**src/rtl/pipe_skid_reg.sv**
```systemverilog
// ---------------------------------------------------------------------------
// pipe_skid_reg
//
// A two-entry pipeline register with a skid buffer. The main register feeds
// out_data directly. The skid register holds a second entry, so that in_ready
// can be computed from registered state alone and never combinationally from
// out_ready. Entries leave in the order they were accepted. An entry accepted
// into an empty stage appears on out_data one cycle later, and the stage
// sustains one transfer per cycle while out_ready stays high.
//
// Parameters
//   DATA_W      payload width in bits (1..256)
//   RESET_DATA  value loaded into main and skid on reset and on flush
//
// Ports
//   clk        in   single clock, rising edge
//   reset      in   synchronous, active-high; overrides everything else
//   en         in   stage enable; low freezes the stage and blocks both sides
//   flush      in   synchronous discard of all held entries (overrides en)
//   in_valid   in   upstream offers in_data
//   in_data    in   upstream payload
//   in_ready   out  stage can accept: en & not FULL
//   out_valid  out  out_data is valid: en & not EMPTY
//   out_data   out  downstream payload, straight from the main register
//   out_ready  in   downstream accepts
//   occupancy  out  held entries 0/1/2, independent of en
// ---------------------------------------------------------------------------
module pipe_skid_reg #(
  parameter int                 DATA_W     = 32,
  parameter logic [DATA_W-1:0]  RESET_DATA = '0
) (
  input  logic              clk,
  input  logic              reset,
  input  logic              en,
  input  logic              flush,
  input  logic              in_valid,
  input  logic [DATA_W-1:0] in_data,
  output logic              in_ready,
  output logic              out_valid,
  output logic [DATA_W-1:0] out_data,
  input  logic              out_ready,
  output logic [1:0]        occupancy
);

  // The encoding equals the entry count, so occupancy is the state itself.
  typedef enum logic [1:0] {
    EMPTY = 2'd0,
    ONE   = 2'd1,
    FULL  = 2'd2
  } state_t;

  state_t            r_state;
  logic [DATA_W-1:0] r_main;
  logic [DATA_W-1:0] r_skid;

  logic w_in_fire;
  logic w_out_fire;

  // Both handshake outputs depend only on en and r_state, never on out_ready.
  assign in_ready   = en & (r_state != FULL);
  assign out_valid  = en & (r_state != EMPTY);
  assign out_data   = r_main;
  assign occupancy  = r_state;

  assign w_in_fire  = en & in_valid  & in_ready;
  assign w_out_fire = en & out_valid & out_ready;

  // NOTE: sequential state uses non-blocking assignments only, so every
  // register samples the pre-edge values of the others (main <= skid below
  // relies on this).
  always_ff @(posedge clk) begin
    if (reset || flush) begin
      // NOTE: the payload registers are reset as well as the state, because
      // out_data must show RESET_DATA after reset or flush rather than a stale
      // entry.
      r_state <= EMPTY;
      r_main  <= RESET_DATA;
      r_skid  <= RESET_DATA;
    end else begin
      unique case (r_state)
        EMPTY: begin
          if (w_in_fire) begin
            r_main  <= in_data;
            r_state <= ONE;
          end
        end
        ONE: begin
          if (w_in_fire && w_out_fire) begin
            // The head leaves while the new entry replaces it. Skid stays unused.
            r_main <= in_data;
          end else if (w_in_fire) begin
            r_skid  <= in_data;
            r_state <= FULL;
          end else if (w_out_fire) begin
            // main keeps its stale value. out_valid masks it.
            r_state <= EMPTY;
          end
        end
        FULL: begin
          // in_ready is low here, so only the output side can move.
          if (w_out_fire) begin
            r_main  <= r_skid;
            r_state <= ONE;
          end
        end
        default: begin
          r_state <= EMPTY;
        end
      endcase
    end
  end

endmodule

```
**config.mk**
```make
export PLATFORM = asap7
export DESIGN_NAME = pipe_skid_reg
export DESIGN_NICKNAME = d
export VERILOG_FILES = /design/src/rtl/pipe_skid_reg.sv
export SDC_FILE = /design/constraint.sdc
export NUM_CORES = 1
export LEC_CHECK = 0
export ABC_AREA = 1
export BUFFER_PORTS_ARGS = -buffer_cell BUFx2_ASAP7_75t_R
export CORE_UTILIZATION = 25
export CORNER = BC
export DETAILED_ROUTE_END_ITERATION = 7
export PLACE_DENSITY = 0.51
export SLEW_MARGIN = 15
export SYNTH_ARGS = -nofsm -noshare
export SYNTH_HDL_FRONTEND = slang
export SYNTH_SLANG_ARGS = --single-unit
```
**constraint.sdc**
```tcl
# times in ps, capacitances in fF
create_clock -name clk -period 200 [get_ports clk]
set_input_delay 30 -clock clk [delete_from_list [all_inputs] [get_ports clk]]
set_output_delay 30 -clock clk [all_outputs]
set_load 1 [all_outputs]
```
==> key figures, run 1 <==
Final layout
  – Ant. Diodes: 0
  – Area grow syn2layout: 24.35%
  – Final nets: around 530
  – Final core occ: 31.52%
  – Commonest cells after routing, fill and taps aside: BUFx2, AOI21x1, DFFHQNx1
  – Commonest non-fill, non-tap cell in the layout: BUFx2
  – Fraction of layout cells with a size suffix above 1: between 30% and 40%
  – # fillers: between 900 and 1000

Detailed routing
  – M2 wire length: around 440 um
  – Pre-antenna DRT Iters: 3
  – Final ANT Viol Nets: 0
  – DRC: 0
  – Wire length on M3: 529 um
  – Via density: between 6 and 7
  – Via count: about 3700
  – Avg WL per Cell: 1.831 um
  – DRT iter0 DRCs: 66
  – M4 Routed Length: 92 um
  – Final WL: roughly 1.1 mm

Worst setup path
  – Critical-path maximum fanout: 23
  – Critical Path RT: 237 ps
  – Worst EP arrival: 227 ps
  – Crit path capture type: flip-flop
  – WS Path Type: reg2reg
  – Startpoint types: flip-flop

STA
  – Slew HR: a little over four fifths
  – Period minus WS final: 189.8 ps
  – Final clock skew: between 3 and 4 ps
  – Worst Slack Setup Final: 10.21 ps
  – Unrepaired setup endpoints after global routing: false
  – Fmax: about 5.3 GHz
  – Measured slew at the worst slew-check pin: 53.65 ps
  – Worst Hold Margin: 7.090 ps
  – Hold Vio Cnt, Final: 0
  – Crit share post-route: a little over nine tenths
  – Final setup fails: 0
  – TNS Setup: 0 ps
  – Max Slew Vio Count: 0

Yosys
  – Synthesized Nets: ~430
  – Cells after synthesis: approximately 390
  – Synthesized cell area: 52.09 sq um
  – Synthesis Warnings: 1
  – Avg Inst Size Synth: between 0.1 and 0.15 sq um
  – Post-synth top area cell: DFFHQNx1
  – Sequential element share of the synthesized area: roughly 37%
  – Yosys cell types: 21
  – Yosys reg bits: 66
  – Synth top area cells: DFFHQNx1, AOI21x1, NAND3x1
  – Post-synth top area share: 36.94%

Clocking
  – H-tree depth: 3
  – Setup Fix Bufs, Post-CTS: 0
  – CTS sink count: between 60 and 70
  – Clock buffer depth: 2
  – Clock transition at path regs: slightly above 20 ps
  – TritonCTS clock tree: done
  – TritonCTS Buffers: 9
  – Worst-Skew Late Latency: 49 ps
  – Clk root buf: BUFx4

Floorplanning
  – Row cnt: 53
  – Core area: about 210 sq um
  – Die Area: 270.1 sq um
  – Die width: roughly 16 um
  – Die height: 16.44 um
  – Top Ports: 74
  – Starting Density: about a quarter

Global route
  – Gr usage total: 5.263%
  – First-pass GRT wire length: roughly 1.8 mm
  – Largest net degree at the start of global routing: 24
  – Vias in the first global route: 3642
  – Grt total ovfl: 0

Min path
  – Worst hold path type: in2reg

Power
  – Worst vdd ir: 0.005567 V
  – P_leak: 39.52 nW
  – Pwr dens: between 15000 and 20000 nW/um^2

Placement
  – IO buf count: between 70 and 80
  – Dpl hpwl: 810.7 um
  – DP Worst Slack: between 5 and 6 ps
  – Placer congestion estimate: 0.5156

Outcome
  – Status: finished clean

Flow run
  – Maxcap violations: 0
logic make-up (layout without fill, tap and decap cells):
| kind of cell | count (synthesis) | after routing | share of synthesized area (%) |
|---|---|---|---|
| DFF | 66 | 66 | 36.94 |
| buffers and inverters | 73 | 184 | 9.376 |
| and+or+nand+nor | 82 | 82 | 19.20 |
| AOI/OAI and AO/OA | 166 | 166 | 34.48 |
worst paths after layout:
path / startpoint / end / slack, ps / depth (start not counted)
worst max-delay path: occupancy[0] / out_data[16] / 10 / 8
worst min-delay path: in_data[12] / r_skid[12] / 7 / 3
worst max register to register: occupancy[0] / out_data[16] / 10 / 8
worst min register to register: r_skid[7] / r_skid[7] / 49 / 2
cells in the mapped netlist, drive strengths merged:
library cell  number
AND2               1
BUF               33
NAND2              4
AND4               3
OAI21             34
AOI21             67
INV               40
OA21              32
AO21              32
DFFHQN            66
NAND3             34
NOR2              39
NOR3               1
OA211              1
worst max-delay path, stage by stage (launching register included):
cell and delay (ps):
DFFHQNx1 50, INVx2 14, NOR2x1 19, INVx3 17
BUFx6f 24, NOR2x1 11, AO21x1 15, OAI21x1 10
AOI21x1 9
layout make-up:
class / count / area [sq um] / area share, %
Clock buffer: 11 / 1.793 / 2.768
Inverter: 40 / 1.837 / 2.836
Sequential cell: 66 / 19.25 / 29.71
Timing Repair Buffer: 128 / 10.37 / 16.00
Multi-Input combinational cell: 248 / 27.96 / 43.17
Clock inverter: 5 / 0.4811 / 0.7427
Tap cell: 106 / 3.091 / 4.772
repair_timing:
| item | 4_1_cts | 5_1_grt |
|---|---|---|
| hold buffers | 32 | 0 |
| endpoints found under the setup margin | 0 | 5 |
| gates resized for setup | 0 | 1 |
| endpoints found under the hold margin | 32 | 0 |
stage by stage:
stage           power, W  cells  instance area, sq um
2_1_floorplan  0.0006158    387                 52.09
3_3_place_gp   0.0006553    556                 60.16
3_5_place_dp   0.0006560    556                 60.16
4_1_cts         0.001135    604                 64.76
5_1_grt         0.001156    604                 64.78
6_report        0.001125    604                 64.78
state kept, by name (all words and copies together), names as in the netlist:
signal,count
out_data,32
r_skid,32
occupancy,2
per-layer routing:
layer | vias up | part of all wire [%] | track usage (%)
M1 | 1511 | - | -
M2 | 1971 | 40 | 11.36
M3 | 163 | 48 | 10.13
M4 | 51 | 8.3 | 2.422
M5 | 0 | 4.0 | 1.900
M6 | 0 | 0 | 0
M7 | - | 0 | 0
power breakdown:
group          switching (W)  leakage, nW  internal (W)  total, W
clock network       0.000218         1.97      0.000259  0.000477
registers         0.00000318         10.9      0.000505  0.000508
logic              0.0000796         26.7     0.0000607  0.000140
No activity file was read; power rests on OpenSTA's default activity.
==> run 2: changes to the inputs <==
--- a/config.mk
+++ b/config.mk
@@ -7,10 +7,12 @@
 export LEC_CHECK = 0
 export ABC_AREA = 1
 export BUFFER_PORTS_ARGS = -buffer_cell BUFx2_ASAP7_75t_R
+export CORE_ASPECT_RATIO = 1.5
 export CORE_UTILIZATION = 25
 export CORNER = BC
 export DETAILED_ROUTE_END_ITERATION = 7
 export PLACE_DENSITY = 0.51
+export SETUP_SLACK_MARGIN = 50.0
 export SLEW_MARGIN = 15
 export SYNTH_ARGS = -nofsm -noshare
 export SYNTH_HDL_FRONTEND = slang
==> key figures, run 2 (synthesis results as in run 1) <==
STA
  – TNS Setup: 0 ps
  – Final clock skew: between 2 and 3 ps
  – Fmax: about 5.5 GHz
  – Unrepaired setup endpoints after global routing: true
  – Final setup fails: 0
  – Crit share post-route: 91.32%
  – Hold Vio Cnt, Final: 0
  – Worst Hold Margin: about 9.5 ps
  – Measured slew at the worst slew-check pin: roughly 58 ps
  – Slew HR: between 80% and 90%
  – Period minus WS final: 182.6 ps
  – Max Slew Vio Count: 0

Floorplanning
  – Die height: approximately 20 um
  – Row cnt: 65
  – Die width: 13.79 um
  – Die Area: approximately 270 sq um
  – Starting Density: approximately 25%
  – Top Ports: 74
  – Core area: between 200 and 250 sq um

Detailed routing
  – DRT iter0 DRCs: 62
  – Avg WL per Cell: about 1.9 um
  – DRC: 0
  – Via density: 5.932
  – M4 Routed Length: ~54 um
  – Final WL: roughly 1.2 mm
  – Final ANT Viol Nets: 0
  – Via count: 3820
  – Pre-antenna DRT Iters: 3
  – M2 wire length: ~460 um
  – Wire length on M3: roughly 620 um

Final layout
  – Cell area after layout: between 60 and 70 sq um
  – Reg area: 19.27 sq um
  – Commonest non-fill, non-tap cell in the layout: BUFx2
  – Final nets: between 500 and 600
  – Area of the multi-input gates: ~30 sq um
  – Ant. Diodes: 0
  – Fraction of layout cells with a size suffix above 1: roughly 45%
  – Commonest cells after routing, fill and taps aside: BUFx2, AOI21x1, DFFHQNx1
  – # fillers: ~1000
  – Area grow syn2layout: 33.33%

Worst setup path
  – Crit path capture type: flip-flop
  – Critical-path maximum fanout: 9
  – Startpoint types: flip-flop
  – Critical Path RT: roughly 240 ps
  – WS Path Type: reg2reg
  – Worst EP arrival: between 200 and 250 ps

Clocking
  – H-tree depth: 3
  – CTS sink count: 66
  – TritonCTS clock tree: done
  – Clock transition at path regs: approximately 17 ps
  – Worst-Skew Late Latency: ~46 ps
  – Clk root buf: BUFx4
  – TritonCTS Buffers: 9
  – Clock buffer depth: 2

Placement
  – Dpl hpwl: ~830 um
  – Placed Area: approximately 62 sq um
  – IO buf count: 73
  – Placer congestion estimate: just over 0.5

Outcome
  – Status: finished clean

Global route
  – Largest net degree at the start of global routing: 29
  – Gr usage total: between 5 and 6%
  – Vias in the first global route: around 3800
  – First-pass GRT wire length: ~1.9 mm
  – Grt total ovfl: 0

Min path
  – Worst hold path type: in2reg

Flow run
  – Maxcap violations: 0

Power
  – P_leak: about 45 nW
  – Pwr dens: roughly 16000 nW/um^2
  – Worst vdd ir: approximately 0.0040 V
==> run 2: worst paths after layout <==
path	startpoint	to	slack, ps	cells past startpoint
max reg2reg	occupancy[1]	r_skid[27]	17	6
min	in_data[0]	r_skid[0]	9	3
min reg2reg	r_skid[26]	r_skid[26]	49	2
max	occupancy[1]	r_skid[27]	17	6
==> run 2: metrics by stage <==
stage	setup WS (ps)	std cells	util (%)	power, W
after floorplan	30.76	387	-	0.0006218
after global placement	7.936	581	29.93	0.0006593
after detailed placement	5.989	581	29.93	0.0006596
after CTS	21.07	637	33.29	0.001090
after global routing	13.31	644	33.78	0.001112
final	17.36	644	33.78	0.001082
==> run 2: final cells by class <==
type | instances | area share [%]
tap | 130 | 5.458
sequential | 66 | 27.75
inverter | 40 | 2.897
clock buffer | 16 | 2.813
timing repair buffer | 144 | 18.45
multi-input combinational | 248 | 42.63
==> run 2: metal layers <==
metal,track usage (%),vias up,part of all wire (%)
M7,0,-,0
M6,0,0,0
M5,2.583,0,5.1
M4,1.420,63,4.5
M3,11.92,144,52
M2,10.96,2080,39
M1,-,1533,-
==> run 2: where the power goes <==
group / switching, W / internal [W] / leakage (nW)
registers: 0.00000367 / 0.000506 / 11.0
clock network: 0.000179 / 0.000238 / 1.59
logic: 0.0000864 / 0.0000679 / 32.6
total: 0.000269 / 0.000813 / 45.1
==> run 2: worst max-delay path, cell delays in order, from the launching register on <==
cell and delay [ps]:
DFFHQNx2 54, BUFx3 19, AND4x2 30, NAND2x2 18, BUFx12f 19, AOI21x1 11, OA21x2 17
==> run 2: timing repair <==
| item | 4_1_cts | 5_1_grt |
|---|---|---|
| gates cloned | 1 | 3 |
| hold buffers | 32 | 0 |
| endpoints found under the setup margin | 69 | 79 |
| pin swaps | 3 | 2 |
| endpoints found under the hold margin | 32 | 0 |
| setup buffers | 7 | 4 |
| gates resized for setup | 31 | 16 |
==> run 3: changes to the inputs <==
==> constraint.sdc (replaced) <==
# times in ps, capacitances in fF
create_clock -name clk -period 200 [get_ports clk]
set_input_delay 0 -clock clk [delete_from_list [all_inputs] [get_ports clk]]
set_output_delay 0 -clock clk [all_outputs]
set_load 1 [all_outputs]
==> key figures, run 3 (synthesis results as in run 1) <==
Placement
  – Dpl hpwl: around 810 um
  – Cells after DPL: between 500 and 600
  – IO buf count: 73
  – DP Worst Slack: 6.582 ps
  – Placer congestion estimate: ~0.50
  – Placed Area: 60.81 sq um

Min path
  – Worst Hold Depth: 5
  – Hold Path Sink: r_skid[26]
  – Worst hold path type: in2reg
  – Hold Crit Start: in_data[26]

Power
  – P_leak: between 50 and 60 nW
  – Pwr dens: 15260 nW/um^2
  – Worst vdd ir: roughly 0.0041 V

Worst setup path
  – R2r setup slk: between 15 and 20 ps
  – Worst EP arrival: between 200 and 250 ps
  – RR Startpoint: occupancy[1]
  – Startpoint types: flip-flop
  – Worst r2r path cells: 7
  – Worst Path Buf+Inv: 2
  – CP Cell Sequence: BUFx3 > OAI21x1 > NOR3x1 > NAND2x2 > BUFx6f > NAND3x1 > AOI21x1
  – Critical-path maximum fanout: 8
  – Slowest CP cell: DFFHQNx2
  – Worst r2r dst: out_data[9]
  – WS Path Type: reg2reg
  – Family with the most delay on the worst path: flip-flops
  – Critical Path RT: 234 ps
  – Crit path capture type: flip-flop
  – Slowest cell delay on critical path: roughly 54 ps

Floorplanning
  – Core area: around 210 sq um
  – Die height: between 15 and 20 um
  – Top Ports: 74
  – Row cnt: 65
  – Die width: ~14 um
  – Die Area: ~270 sq um
  – Starting Density: 25.33%

Detailed routing
  – Final WL: around 1.3 mm
  – Top sig layer: M5
  – Avg WL per Cell: roughly 1.8 um
  – Final ANT Viol Nets: 0
  – Via density: between 5 and 6
  – Pre-antenna DRT Iters: 3
  – DRC: 0
  – Wire length on M3: around 700 um
  – M2 wire length: between 400 and 500 um
  – Via count: 4154
  – DRT iter0 DRCs: 38
  – M4 Routed Length: ~53 um

STA
  – Measured slew at the worst slew-check pin: between 80 and 90 ps
  – Period minus WS final: around 180 ps
  – Final setup fails: 0
  – Fmax: ~5.4 GHz
  – Worst Slack Setup Final: approximately 16 ps
  – Max Slew Vio Count: 0
  – Final clock skew: approximately 2.7 ps
  – TNS Setup: 0 ps
  – Crit share post-route: between 90% and 100%
  – Hold Vio Cnt, Final: 0
  – Slew HR: between 70 and 80%
  – Unrepaired setup endpoints after global routing: true

Global route
  – Largest net degree at the start of global routing: 39
  – Gr usage total: between 5 and 6%
  – First-pass GRT wire length: just over 2 mm
  – Vias in the first global route: 4200
  – Grt total ovfl: 0

Clocking
  – CTS sink count: between 60 and 70
  – Worst-Skew Late Latency: between 40 and 50 ps
  – Clock buffer depth: 2
  – TritonCTS clock tree: done
  – Clk root buf: BUFx4
  – H-tree depth: 3
  – TritonCTS Buffers: 9
  – Clock transition at path regs: about 18 ps

Final layout
  – # fillers: a little under 1000
  – Fraction of layout cells with a size suffix above 1: around 49%
  – Area grow syn2layout: 44.59%
  – Cell area after layout: around 75 sq um
  – Non-Filler Instances: between 700 and 800
  – Commonest non-fill, non-tap cell in the layout: BUFx2
  – Commonest cells after routing, fill and taps aside: BUFx2, AOI21x1, DFFHQNx1
  – Final nets: 622
  – Ant. Diodes: 0

Flow run
  – Maxcap violations: 0

Outcome
  – Status: finished clean
[run 3: changes by cell type in the layout (fill, tap and decap cells not counted), moves of 2 or more]
cell / change
BUFx2: +66
INVx1: +10
NAND3x1: +6
INVx3: +2
NAND3x2: -6
INVx2: -10
BUFx3: +2
BUFx12f: +5
[run 3: repair_timing]
action,CTS,global route
gates resized for setup,35,14
hold endpoints to repair,65,0
hold buffers,99,0
gates cloned,8,1
setup buffers,14,7
endpoints found under the setup margin,67,67
pin swaps,7,8
[run 3: routing by layer]
metal	up-vias	track usage, %
M4	58	1.290
M1	1687	-
M2	2233	11.70
M6	0	0
M5	0	2.402
M3	176	13.37
M7	-	0
[run 3: worst max path at each step]
stage | start | endpoint | slack [ps] | depth (start not counted)
detailed placement | occupancy[1] | out_data[18] | 7 | 7
CTS | occupancy[1] | out_data[5] | 17 | 7
global placement | occupancy[1] | out_data[14] | 10 | 6
floorplan | occupancy[0] | r_skid[3] | 31 | 7
global route | occupancy[1] | out_data[22] | 8 | 7
finish | occupancy[1] | out_data[9] | 16 | 7
[run 3: metrics by stage]
step	hold WS, ps	total power (W)	util, %
4_1_cts	0.7562	0.001151	35.91
2_1_floorplan	5.573	0.0006218	-
5_1_grt	0.1355	0.001178	36.63
3_5_place_dp	18.41	0.0006558	29.57
3_3_place_gp	18.23	0.0006552	29.57
6_report	2.673	0.001149	36.63
[run 3: layout make-up]
class                           instances  area, sq um  share of cell area, %
Inverter                               40        1.866                  2.478
Timing Repair Buffer                  219        19.30                  25.63
Tap cell                              130        3.791                  5.033
Clock inverter                          2       0.1458                 0.1936
Clock buffer                           14        2.012                  2.671
Sequential cell                        66        19.27                  25.59
Multi-Input combinational cell        248        28.93                  38.40
[run 3: worst register-to-register path, stage by stage, from the launching register on]
cell      delay, ps
DFFHQNx2         54
BUFx3            19
OAI21x1          13
NOR3x1           16
NAND2x2          24
BUFx6f           25
NAND3x1          11
AOI21x1           9
[run 3: where the power goes]
part | total, W | switching [W] | internal (W)
sequential | 0.000509 | 0.00000335 | 0.000506
combinational | 0.000183 | 0.0000918 | 0.0000910
clock | 0.000457 | 0.000193 | 0.000264
